<file path="config.mk">
export PLATFORM = ihp-sg13g2
export DESIGN_NAME = multicycle_control
export DESIGN_NICKNAME = d
export VERILOG_FILES = /design/src/rtl/multicycle_control.sv
export SDC_FILE = /design/constraint.sdc
export NUM_CORES = 1
export LEC_CHECK = 0
export ABC_CLOCK_PERIOD_IN_PS = 1500
export BUFFER_PORTS_ARGS = -buffer_cell sg13g2_buf_2
export CORE_AREA = 18 18 85 88
export CTS_CLUSTER_SIZE = 8
export DETAILED_ROUTE_END_ITERATION = 7
export DIE_AREA = 0 0 103 106
export HOLD_SLACK_MARGIN = 0.03
export PLACE_DENSITY_LB_ADDON = 0.05
export RECOVER_POWER = 100
export SYNTH_ARGS = -nofsm -noshare
export SYNTH_HDL_FRONTEND = slang
export SYNTH_SLANG_ARGS = --single-unit
</file>
<file path="constraint.sdc">
create_clock -name clk -period 1.5 [get_ports clk]
set_clock_uncertainty 0.15 [all_clocks]
set_input_delay 0.375 -clock clk [delete_from_list [all_inputs] [get_ports clk]]
set_output_delay 0.375 -clock clk [all_outputs]
set_load 0.01 [all_outputs]
</file>
<file path="src/rtl/multicycle_control.sv">
// multicycle_control
// Multicycle main control unit for the 64-bit core. Each instruction walks
// FETCH -> DECODE -> EXEC -> (MEM) -> (WB) -> FETCH. The unit drives the
// datapath control bundle from the state register and the opcode class
// latched in FETCH.
//
// Handshake: instr_ack is high in every FETCH cycle. An instruction
// transfers on a rising edge where instr_valid and instr_ack are both high.
// The producer must hold instr stable while instr_valid is high. In MEM,
// the access completes on the first edge where mem_ready is sampled high.
// mem_ready is ignored in every other state.
//
// Optional build macro MEM_TIMEOUT_EN: bounds MEM waits to TIMEOUT cycles.
// When the bound is hit, the unit pulses mem_err for one cycle and abandons
// the instruction without retiring it.
//
// Ports:
//   clk, rst_n            clock (rising edge), async active-low reset
//   instr_valid, instr    opcode offer from fetch
//   instr_ack             control accepts an instruction (FETCH)
//   zero                  ALU zero flag for branches
//   mem_ready             data memory completes current access
//   ALUOp, ALUsrc, memRead, memWrite, regWrite, memToReg, branch
//                         datapath control bundle (Moore)
//   pc_taken              branch & zero, combinational in EXEC
//   illegal               one-cycle pulse in TRAP
//   state                 current state code (debug)
//   retire_cnt            retired-instruction counter (wraps)
//   mem_err               MEM timeout pulse (0 without MEM_TIMEOUT_EN)
module multicycle_control #(
  parameter int OPC_W   = 7,
  parameter int ALUOP_W = 2,
  parameter int CNT_W   = 16,
  parameter int TIMEOUT = 15
) (
  input  logic               clk,
  input  logic               rst_n,
  input  logic               instr_valid,
  input  logic [OPC_W-1:0]   instr,
  output logic               instr_ack,
  input  logic               zero,
  input  logic               mem_ready,
  output logic [ALUOP_W-1:0] ALUOp,
  output logic               ALUsrc,
  output logic               memRead,
  output logic               memWrite,
  output logic               regWrite,
  output logic               memToReg,
  output logic               branch,
  output logic               pc_taken,
  output logic               illegal,
  output logic [2:0]         state,
  output logic [CNT_W-1:0]   retire_cnt,
  output logic               mem_err
);

  typedef enum logic [2:0] {
    S_FETCH  = 3'd0,
    S_DECODE = 3'd1,
    S_EXEC   = 3'd2,
    S_MEM    = 3'd3,
    S_WB     = 3'd4,
    S_TRAP   = 3'd5
  } state_t;

  typedef enum logic [2:0] {
    C_NONE    = 3'd0,
    C_R       = 3'd1,
    C_IALU    = 3'd2,
    C_LOAD    = 3'd3,
    C_STORE   = 3'd4,
    C_BRANCH  = 3'd5,
    C_ILLEGAL = 3'd6
  } class_t;

  state_t           state_q, state_d;
  class_t           class_q, class_d;
  class_t           instr_class;
  logic [CNT_W-1:0] retire_cnt_q, retire_cnt_d;
  logic             retire;
  logic             mem_done;
  logic             mem_abort;
  logic [1:0]       alu_op;

  // Matching the full-width opcode forces any bits above [6:0] to be zero.
  always_comb begin
    instr_class = C_ILLEGAL;
    case (instr)
      OPC_W'(7'h33): instr_class = C_R;
      OPC_W'(7'h13): instr_class = C_IALU;
      OPC_W'(7'h03): instr_class = C_LOAD;
      OPC_W'(7'h23): instr_class = C_STORE;
      OPC_W'(7'h63): instr_class = C_BRANCH;
      default:       instr_class = C_ILLEGAL;
    endcase
  end

  assign mem_done = (state_q == S_MEM) && mem_ready;

`ifdef MEM_TIMEOUT_EN
  localparam int WAIT_W = $clog2(TIMEOUT + 1);

  logic [WAIT_W-1:0] wait_cnt_q, wait_cnt_d;
  logic              mem_err_q, mem_err_d;

  // The count holds the wait cycles seen so far in this MEM visit. The abort
  // fires on the wait cycle that brings the count to TIMEOUT. A ready in
  // that same cycle still wins, because mem_done is checked first.
  assign mem_abort = (state_q == S_MEM) && !mem_ready &&
                     (wait_cnt_q == WAIT_W'(TIMEOUT - 1));

  always_comb begin
    wait_cnt_d = '0;
    if (state_q == S_MEM && !mem_ready) wait_cnt_d = wait_cnt_q + 1'b1;
    mem_err_d = mem_abort;
  end

  always_ff @(posedge clk or negedge rst_n) begin
    if (!rst_n) begin
      wait_cnt_q <= '0;
      mem_err_q  <= 1'b0;
    end else begin
      wait_cnt_q <= wait_cnt_d;
      mem_err_q  <= mem_err_d;
    end
  end

  assign mem_err = mem_err_q;
`else
  logic unused_timeout;
  assign unused_timeout = (TIMEOUT == 0);
  assign mem_abort      = 1'b0;
  assign mem_err        = 1'b0;
`endif

  // Next state, class latch and retire strobe.
  always_comb begin
    state_d = S_FETCH;
    class_d = class_q;
    retire  = 1'b0;
    case (state_q)
      S_FETCH: begin
        state_d = S_FETCH;
        if (instr_valid) begin
          class_d = instr_class;
          state_d = S_DECODE;
        end
      end
      S_DECODE: state_d = (class_q == C_ILLEGAL) ? S_TRAP : S_EXEC;
      S_EXEC: begin
        case (class_q)
          C_LOAD, C_STORE: state_d = S_MEM;
          C_BRANCH: begin
            state_d = S_FETCH;
            retire  = 1'b1;
          end
          default: state_d = S_WB;
        endcase
      end
      S_MEM: begin
        state_d = S_MEM;
        if (mem_done) begin
          if (class_q == C_LOAD) begin
            state_d = S_WB;
          end else begin
            state_d = S_FETCH;
            retire  = 1'b1;
          end
        end else if (mem_abort) begin
          state_d = S_FETCH;
        end
      end
      S_WB: begin
        state_d = S_FETCH;
        retire  = 1'b1;
      end
      S_TRAP:  state_d = S_FETCH;
      default: state_d = S_FETCH;  // codes 6/7 recover
    endcase
    retire_cnt_d = retire ? retire_cnt_q + 1'b1 : retire_cnt_q;
  end

  always_ff @(posedge clk or negedge rst_n) begin
    if (!rst_n) begin
      state_q      <= S_FETCH;
      class_q      <= C_NONE;
      retire_cnt_q <= '0;
    end else begin
      state_q      <= state_d;
      class_q      <= class_d;
      retire_cnt_q <= retire_cnt_d;
    end
  end

  // Moore outputs. pc_taken is the only term that looks at a live input.
  always_comb begin
    instr_ack = 1'b0;
    alu_op    = 2'b00;
    ALUsrc    = 1'b0;
    memRead   = 1'b0;
    memWrite  = 1'b0;
    regWrite  = 1'b0;
    memToReg  = 1'b0;
    branch    = 1'b0;
    illegal   = 1'b0;
    case (state_q)
      S_FETCH: instr_ack = 1'b1;
      S_EXEC: begin
        case (class_q)
          C_R:    alu_op = 2'b10;
          C_IALU: begin
            alu_op = 2'b10;
            ALUsrc = 1'b1;
          end
          C_LOAD, C_STORE: begin
            alu_op = 2'b00;
            ALUsrc = 1'b1;
          end
          C_BRANCH: begin
            alu_op = 2'b01;
            branch = 1'b1;
          end
          default: alu_op = 2'b00;
        endcase
      end
      S_MEM: begin
        memRead  = (class_q == C_LOAD);
        memWrite = (class_q == C_STORE);
      end
      S_WB: begin
        regWrite = 1'b1;
        memToReg = (class_q == C_LOAD);
      end
      S_TRAP:  illegal = 1'b1;
      default: ;
    endcase
  end

  assign ALUOp      = ALUOP_W'(alu_op);
  assign pc_taken   = branch & zero;
  assign state      = state_q;
  assign retire_cnt = retire_cnt_q;

endmodule
</file>
==> flow_summary_export.csv, run 1 <==
group,metric,value,unit
run_status,status,"complete, no violations",
yosys,ys_types,28,
floorplan,die_x,103,um
yosys,syn-instance-count,135,
route,num_vias,1137,
yosys,synthFlopType,"dfrbpq_1",
yosys,synth_area_leaders,"dfrbpq_1 (49%), xnor2_1 (6.6%), nand2_1 (4.6%), nand3_1 (4.1%), xor2_1 (4.0%)",
setup_path,arrival,0.91,ns
route,drt_wl_total,4.380,mm
timing,timing.final.crit_share,0.9585,
worst_hold_path,min_path_type,"reg -> reg",
floorplan,num_rows,18,
grt,grt_max_degree,9,
final_layout,stdcell_area,0.002765,sq mm
setup_path,startpoint_type,"flop",
placed_design,portBuffers,41,
placed_design,place_hpwl,3.388,mm
final_layout,ff_latch_area,0.001083,sq mm
route,firstDrtPassIters,4,
route,routed-wl-metal4,140,um
timing,min_period,1.438,ns
final_layout,area_growth,26.37,%
setup_path,cp_top_family,"simple AND/OR/NAND/NOR gates",
route,drc,0,
timing,maxSlewHeadroom,0.8805,
timing,drv_fanout,0,
yosys,syn_area,0.002188,sq mm
setup_path,slowest_delay,0.23,ns
timing,maxSlewViolCount,0,
yosys,yosys.area.top_type_share,0.4925,
floorplan,start_util,0.4820,
final_layout,nFillCells,271,
clock_network,clock-sinks,22,
yosys,syn_avg_cell_area,16.21,sq um
final_layout,nNetsFinal,217,
clock_network,clk_pin_slew,0.06,ns
yosys,synth_top_cell_by_area,"dfrbpq_1",
route,ant_nets,0,
grt,grt_usage,0.05679,
grt,grt_overflow,0,
route,wl_metal3,1.622,mm
grt,grt_pass1_vias,1085,
yosys,yosysWarnings,1,
route,routedWlPerCell,21.37,um
clock_network,cts-buffers-inserted,5,
route,viasPerCell,5.546,
floorplan,core_area,0.004540,sq mm
grt,antenna_found_initial,0,
floorplan,tapCellCount,0,
setup_path,critical_path_required,0.97,ns
floorplan,io_pins,43,
final_layout,drive_gt1_frac,0.2000,
setup_path,cp_cell_sequence,"nand3b_1 > nor3_2 > and2_1 > buf_2",
timing,worst-slew-pin-transition,0.2998,ns
floorplan,die_h,106,um
final_layout,antenna_cells,0,
clock_network,cts_tree,"built",
timing,finalHoldViolCount,0,
timing,finalSetupViolations,0,
yosys,synth.most_common_cell,"dfrbpq_1",
route,drtIter0Drc,46,
clock_network,clk_latency,0.21,ns
timing,max_freq,695.5,MHz
placed_design,placed_area,0.002595,sq mm
setup_path,worst_setup_path_end_kind,"primary output",
floorplan,dieArea,0.01092,sq mm
clock_network,hold_buffers,0,
power_and_ir_drop,vdd_drop_max,4.344,mV
yosys,yosysSeqAreaShare,0.4925,
yosys,synth_fp_nets,147,
power_and_ir_drop,power_density,625.3,mW/mm^2
clock_network,cts_root_buffer,"buf_2",
timing,rsz0062_at_grt,"yes",
setup_path,crit_buf_inv,1,
grt,grt_pass1_wl,6.732,mm
final_layout,multi_input_area,0.001031,sq mm
yosys,ys_ff_latch,22,
setup_path,crit_fanout,6,
setup_path,worstSetupPathType,"reg -> out",
setup_path,crit_slowest_cell,"dfrbpq_2",
timing,worst_slack,0.06222,ns
placed_design,finalWeightedCongestion,0.5110,
route,top_layer_used,"Metal4",
clock_network,cts-htree-levels,2,
power_and_ir_drop,p_leak,119.2,nW
run,cap_violations,0,
route,drt-metal2-wl,2.617,mm
yosys,synth_common_cells,"dfrbpq_1 (22), nand2_1 (14), nand3_1 (10), xnor2_1 (10), nor3_1 (9)",
placed_design,place_ws,0.02878,ns
clock_network,cts_buffer_depth,2,
state kept, by name (all words and copies together), names as in the netlist:
| signal | cells |
|---|---|
| retire_cnt | 16 |
| class_q | 3 |
| state | 3 |
final timing paths:
path / from / to / slack [ns] / cells past startpoint
worst max-delay path: class_q[2]$_DFFE_PN0P_ / pc_taken / 0.06 / 4
worst min-delay path: retire_cnt[15]$_DFFE_PN0P_ / retire_cnt[15]$_DFFE_PN0P_ / 0.14 / 1
worst max register to register: class_q[2]$_DFFE_PN0P_ / retire_cnt[11]$_DFFE_PN0P_ / 0.10 / 7
worst min register to register: retire_cnt[15]$_DFFE_PN0P_ / retire_cnt[15]$_DFFE_PN0P_ / 0.14 / 1
max in group asynchronous: rst_n / retire_cnt[5]$_DFFE_PN0P_ / 0.61 / 2
min in group asynchronous: rst_n / retire_cnt[15]$_DFFE_PN0P_ / 0.32 / 1
logic make-up (layout without fill, tap and decap cells):
| family | count (synthesis) | in the layout | share of synthesized area |
|---|---|---|---|
| simple gates | 72 | 72 | 0.3101 |
| flops | 22 | 22 | 0.4925 |
| xor+xnor | 16 | 16 | 0.1061 |
| buf+inv | 14 | 84 | 0.04395 |
| compound gates | 10 | 10 | 0.04393 |
| other cells | 1 | 1 | 0.003317 |
power breakdown:
group | switching [mW] | internal (mW)
registers | 0.0901 | 0.940
logic | 0.275 | 0.228
clock network | 0.125 | 0.0707
total | 0.490 | 1.24
layout make-up:
cell class / count / share of cell area
inverters: 9 / 0.01837
flip-flops and latches: 22 / 0.3917
clock inverters: 2 / 0.003937
tie cells: 1 / 0.002625
multi-input cells: 98 / 0.3727
clock buffers: 5 / 0.01640
repair buffers: 68 / 0.1942
timing repair:
| action | in CTS | in global routing |
|---|---|---|
| setup buffers | 0 | 16 |
| endpoints found under the setup margin | 3 | 7 |
| pin swaps | 0 | 3 |
| gates resized for setup | 4 | 6 |
metal layers:
layer / up-vias / track usage
Metal1: 620 / -
Metal2: 479 / 0.1652
Metal3: 38 / 0.07616
Metal4: 0 / 0
Metal5: - / 0
per-stage QoR:
step | utilization | power, mW | hold WS [ns] | std cells | setup TNS, ns
floorplan | - | 1.319 | 0.1356 | 135 | 0
CTS | 0.5859 | 1.721 | 0.1479 | 189 | -0.04673
detailed placement | 0.5715 | 1.523 | 0.1300 | 182 | 0
global route | 0.6091 | 1.832 | 0.1555 | 205 | -0.1632
global placement | 0.5715 | 1.512 | 0.1198 | 182 | 0
finish | 0.6091 | 1.729 | 0.1391 | 205 | 0
cell usage in the layout, fill, tap and decap left out, drive strengths merged:
master,synthesis,layout
or3,1,1
a21oi,7,7
and2,4,4
nand2b,1,1
xnor2,10,10
nor2,6,6
nor4,6,6
or4,1,1
xor2,6,6
o21ai,1,1
tielo,1,1
dfrbpq,22,22
buf,5,73
nand3b,3,3
nand3,10,10
nor3,11,11
nand4,6,6
inv,9,11
a21o,1,1
a22oi,1,1
nand2,15,15
nor2b,7,7
and3,1,1
Note: power is estimated with default switching activity, not from simulation.
==> run 2, diff against run 1 <==
- CORE_AREA: 18 18 85 88 -> 18 18 84 87
- CTS_BUF_LIST: default -> sg13g2_buf_4
- DIE_AREA: 0 0 103 106 -> 0 0 102 105
==> run 2 against run 1 <==
  * Combinational power fell by 6.6%
  * Maximum frequency up 0.11%
  * Largest power group unchanged
  * Critical path depth unchanged
  * Highest routed layer unchanged
  * Critical path type unchanged
  * Power up 2.0%
  * Core utilization down 0.90 points
==> flow_summary_export.csv, run 2 (synthesized netlist as in run 1, its figures left out) <==
group,metric,value,unit
final_layout,final_cell_mix,"buf_1 (33), buf_2 (22), dfrbpq_1 (18), nand2_1 (14)",
timing,finalSetupViolations,0,
grt,grt_overflow,0,
grt,antenna_found_initial,0,
timing,min_period,1.436,ns
clock_network,hold_buffers,0,
setup_path,r2r-start,"state[0]$_DFF_PN0_",
floorplan,start_util,0.4891,
final_layout,drive_gt1_frac,0.2031,
grt,grt_pass1_vias,1108,
clock_network,clk_latency,0.19,ns
timing,maxSlewHeadroom,0.8744,
final_layout,area_growth,22.72,%
route,drtIter0Drc,66,
final_layout,final_common_cell,"buf_1",
final_layout,largest_register_ff_count,16,
floorplan,core_area,0.004474,sq mm
timing,worst_slack,0.06387,ns
worst_hold_path,hold_depth,1,
route,drt_wl_total,4.233,mm
timing,worst-slew-pin-transition,0.3150,ns
route,firstDrtPassIters,4,
timing,drv_fanout,0,
setup_path,reg2reg_to,"retire_cnt[12]$_DFFE_PN0P_",
placed_design,portBuffers,41,
floorplan,io_pins,43,
setup_path,critical_path_required,0.97,ns
placed_design,placed_area,0.002595,sq mm
setup_path,crit_fanout,6,
run,cap_violations,0,
route,routedWlPerCell,22.05,um
final_layout,stdcell_area,0.002685,sq mm
route,ant_nets,0,
worst_hold_path,min_to,"retire_cnt[15]$_DFFE_PN0P_",
setup_path,worst_setup_path_end_kind,"primary output",
clock_network,cts_tree,"built",
clock_network,cts_buffer_depth,2,
placed_design,place_ws,0.03108,ns
timing,max_freq,696.3,MHz
setup_path,rrSetupSlack,0.15,ns
route,viasPerCell,5.635,
final_layout,final_cells,192,
power_and_ir_drop,p_leak,121.5,nW
clock_network,clock-sinks,22,
floorplan,tapCellCount,0,
worst_hold_path,holdCritStartpoint,"retire_cnt[15]$_DFFE_PN0P_",
route,num_vias,1082,
floorplan,die_x,102,um
worst_hold_path,min_path_type,"reg -> reg",
setup_path,arrival,0.91,ns
floorplan,dieArea,0.01071,sq mm
setup_path,startpoint_type,"flop",
clock_network,cts-htree-levels,2,
power_and_ir_drop,power_density,656.7,mW/mm^2
setup_path,worstSetupPathType,"reg -> out",
clock_network,cts_root_buffer,"buf_4",
grt,grt_pass1_wl,6.825,mm
timing,maxSlewViolCount,0,
timing,timing.final.crit_share,0.9574,
run_status,status,"complete, no violations",
placed_design,place_hpwl,3.501,mm
placed_design,finalWeightedCongestion,0.5023,
grt,grt_usage,0.05839,
route,drc,0,
timing,rsz0062_at_grt,"yes",
placed_design,placed_cells,182,
grt,grt_max_degree,9,
clock_network,clk_pin_slew,0.04,ns
final_layout,antenna_cells,0,
final_layout,nNetsFinal,204,
timing,finalHoldViolCount,0,
floorplan,num_rows,18,
floorplan,die_h,105,um
power_and_ir_drop,vdd_drop_max,5.087,mV
setup_path,rr_worst_depth,6,
clock_network,cts-buffers-inserted,5,
==> run 2: cell types whose count changed in the layout (fill, tap and decap cells not counted) <==
cell	change
buf_1	-11
buf_2	-7
buf_4	+5
dfrbpq_1	-1
dfrbpq_2	+1
nand2_1	+1
nand2_2	-1
nor2b_1	-1
nor2b_2	+1
nor4_1	+1
nor4_2	-1
==> run 2: stage by stage <==
stage | TNS (ns) | hold WS, ns | util | power [mW]
after floorplan | 0 | 0.1356 | - | 1.319
after global placement | 0 | 0.1182 | 0.5799 | 1.510
after detailed placement | 0 | 0.1316 | 0.5799 | 1.524
after CTS | 0 | 0.1426 | 0.6002 | 1.783
after global routing | -0.01434 | 0.1600 | 0.6002 | 1.863
final | 0 | 0.1383 | 0.6002 | 1.763
==> run 2: how the worst max path moves through the flow <==
stage / start / endpoint / slack (ns) / depth (start not counted)
5_1_grt: class_q[2]$_DFFE_PN0P_ / pc_taken / -0.009 / 4
4_1_cts: state[1]$_DFF_PN0_ / ALUOp[1] / 0.001 / 4
2_1_floorplan: mem_ready / retire_cnt[10]$_DFFE_PN0P_ / 0.26 / 5
3_5_place_dp: mem_ready / retire_cnt[11]$_DFFE_PN0P_ / 0.03 / 7
3_3_place_gp: mem_ready / retire_cnt[12]$_DFFE_PN0P_ / 0.09 / 7
6_report: class_q[2]$_DFFE_PN0P_ / pc_taken / 0.06 / 4
==> run 2: per-layer routing <==
| layer | routed length, um | global-route usage |
|---|---|---|
| Metal5 | 0 | 0 |
| Metal2 | 2558 | 0.1709 |
| Metal4 | 93 | 0 |
| Metal3 | 1581 | 0.07749 |
==> run 2: timing repair <==
item	CTS	global route
gates resized for setup	3	5
setup buffers	0	3
hold endpoints to repair	0	0
pin swaps	1	3
cloned	0	0
setup endpoints to repair	2	9
==> run 2: critical path, cell delays in order (launching register included) <==
cell and delay, ns:
dfrbpq_2 0.22, nand3b_1 0.14, nor3_2 0.17, and2_1 0.12
buf_2 0.08
==> run 2: power breakdown <==
part	internal, mW	total [mW]	switching [mW]
Combinational	0.210	0.470	0.261
Clock	0.127	0.251	0.124
Sequential	0.947	1.04	0.0949
Total	1.28	1.76	0.480
==> run 2: final cells by class <==
cell class | count | area (sq um)
flip-flops and latches | 22 | 1085
clock buffers | 5 | 72.58
tie cells | 1 | 7.258
repair buffers | 55 | 439.1
multi-input cells | 98 | 1020
clock inverters | 2 | 10.89
inverters | 9 | 50.80
fillers | 263 | 1789
==> run 3, diff against run 2 <==
==> constraint.sdc (replaced) <==
create_clock -name clk -period 1.5 [get_ports clk]
set_clock_uncertainty 0.15 [all_clocks]
set_input_delay 0.15 -clock clk [delete_from_list [all_inputs] [get_ports clk]]
set_output_delay 0.15 -clock clk [all_outputs]
set_load 0.01 [all_outputs]
==> run 3 against run 2 <==
  * Sequential power is essentially flat
  * Largest cell class unchanged
  * Via count shrank 1.4%
  * Worst hold slack lost 0.087 ns
  * Core utilization shrank 0.49 points
  * Critical endpoint is now retire_cnt[11]$_DFFE_PN0P_
  * First-iteration DRC count shrank 1.5%
  * Non-clock buffer count is the same
  * Critical path type is now reg -> reg
  * Critical path depth grew 2
==> flow_summary_export.csv, run 3 (synthesized netlist as in run 1, its figures left out) <==
group,metric,value,unit
run_status,status,"complete, no violations",
placed_design,portBuffers,41,
floorplan,die_x,102,um
route,drtIter0Drc,65,
final_layout,multi_input_area,0.001011,sq mm
clock_network,clk_latency,0.19,ns
timing,finalSetupViolations,0,
final_layout,final_common_cell,"buf_1",
grt,grt_overflow,0,
timing,max_freq,740.3,MHz
clock_network,clk_pin_slew,0.04,ns
clock_network,cts_tree,"built",
final_layout,largest_register_ff_count,16,
floorplan,die_h,105,um
setup_path,worstSetupPathType,"reg -> reg",
clock_network,clock-sinks,22,
worst_hold_path,min_path_type,"in -> reg",
clock_network,cts-buffers-inserted,5,
timing,worst-slew-pin-transition,0.3141,ns
setup_path,r2r-start,"state[2]$_DFF_PN0_",
route,drc,0,
final_layout,nFillCells,267,
final_layout,nNetsFinal,204,
timing,worst_slack,0.1491,ns
clock_network,cts-htree-levels,2,
placed_design,finalWeightedCongestion,0.5089,
placed_design,placed_area,0.002580,sq mm
route,viasPerCell,5.557,
route,ant_nets,0,
final_layout,final_cell_mix,"buf_1 (41), dfrbpq_1 (21), nand2_1 (14), buf_2 (13)",
power_and_ir_drop,power_density,649.8,mW/mm^2
route,routedWlPerCell,22.43,um
timing,rsz0062_at_grt,"no",
timing,min_period,1.351,ns
final_layout,area_growth,21.72,%
timing,holdWs,0.05121,ns
final_layout,antenna_cells,0,
grt,grt_pass1_vias,1150,
run,cap_violations,0,
floorplan,dieArea,0.01071,sq mm
setup_path,startpoint_type,"flop",
clock_network,cts_buffer_depth,2,
route,firstDrtPassIters,4,
timing,finalSetupTns,0,ns
placed_design,place_ws,0.1362,ns
grt,antenna_found_initial,0,
timing,maxSlewViolCount,0,
setup_path,worst_setup_path_end_kind,"flop",
final_layout,ff_latch_area,0.001080,sq mm
timing,finalHoldViolCount,0,
setup_path,crit_fanout,7,
setup_path,critical_path_required,1.41,ns
clock_network,cts_root_buffer,"buf_4",
floorplan,start_util,0.4891,
floorplan,num_rows,18,
setup_path,arrival,1.26,ns
worst_hold_path,holdCritStartpoint,"instr[5]",
placed_design,place_hpwl,3.465,mm
final_layout,drive_gt1_frac,0.1250,
power_and_ir_drop,p_leak,122.2,nW
route,num_vias,1067,
floorplan,io_pins,43,
timing,drv_fanout,0,
timing,timing.final.crit_share,0.9006,
grt,grt_pass1_wl,6.926,mm
final_layout,stdcell_area,0.002664,sq mm
route,drt_wl_total,4.306,mm
timing,maxSlewHeadroom,0.8747,
grt,grt_max_degree,9,
power_and_ir_drop,p_total,1.731,mW
floorplan,core_area,0.004474,sq mm
grt,grt_usage,0.05839,
floorplan,tapCellCount,0,
power_and_ir_drop,vdd_drop_max,5.461,mV
setup_path,startpoint,"state[2]$_DFF_PN0_",
==> run 3: cell count changes in the layout (fill, tap and decap cells not counted), moves of 2 or more <==
cell	previous run	this run
buf_2	22	13
buf_1	33	41
dfrbpq_1	18	21
dfrbpq_2	4	1
nor2b_1	4	6
nor2b_2	3	1
==> run 3: stage by stage <==
stage | instances | utilization
6_report | 192 | 0.5953
5_1_grt | 192 | 0.5953
4_1_cts | 188 | 0.5989
3_5_place_dp | 180 | 0.5766
3_3_place_gp | 180 | 0.5766
2_1_floorplan | 135 | -
==> run 3: routing by layer <==
metal	vias up	global-route usage	wire length, um
Metal5	-	0	0
Metal4	0	0.007082	154
Metal3	25	0.08083	1684
Metal2	448	0.1591	2466
Metal1	594	-	-
==> run 3: cell type report <==
type	instances	share of cell area
Multi-Input combinational cell	98	0.3794
Inverter	9	0.01907
Tie cell	1	0.002725
Clock buffer	5	0.02725
Clock inverter	2	0.004087
Sequential cell	22	0.4053
Timing Repair Buffer	55	0.1621
==> run 3: worst max-delay path, cell delays in order, from the launching register on <==
cell      delay, ns
dfrbpq_1       0.24
nor2b_1        0.18
and2_1         0.15
nor3_2         0.06
buf_1          0.11
nor4_1         0.18
xor2_1         0.14
==> run 3: final timing paths <==
check                                             end  slack, ns  cells past startpoint
setup / recovery           retire_cnt[11]$_DFFE_PN0P_       0.15                      6
setup reg to reg           retire_cnt[11]$_DFFE_PN0P_       0.15                      6
hold / removal                 class_q[1]$_DFFE_PN0P_       0.05                      4
max in group asynchronous   retire_cnt[7]$_DFFE_PN0P_       0.82                      2
hold reg to reg            retire_cnt[15]$_DFFE_PN0P_       0.14                      1
min in group asynchronous  retire_cnt[13]$_DFFE_PN0P_       0.10                      1
==> run 3: timing repair <==
action | 4_1_cts | 5_1_grt
hold endpoints to repair | 1 | 0
gates resized for setup | 0 | 2
hold buffers | 1 | 0
setup endpoints to repair | 0 | 3
setup buffers | 0 | 4
==> run 3: power by group <==
part	internal, mW	switching [mW]
clock network	0.127	0.122
registers	0.944	0.0991
logic	0.187	0.252
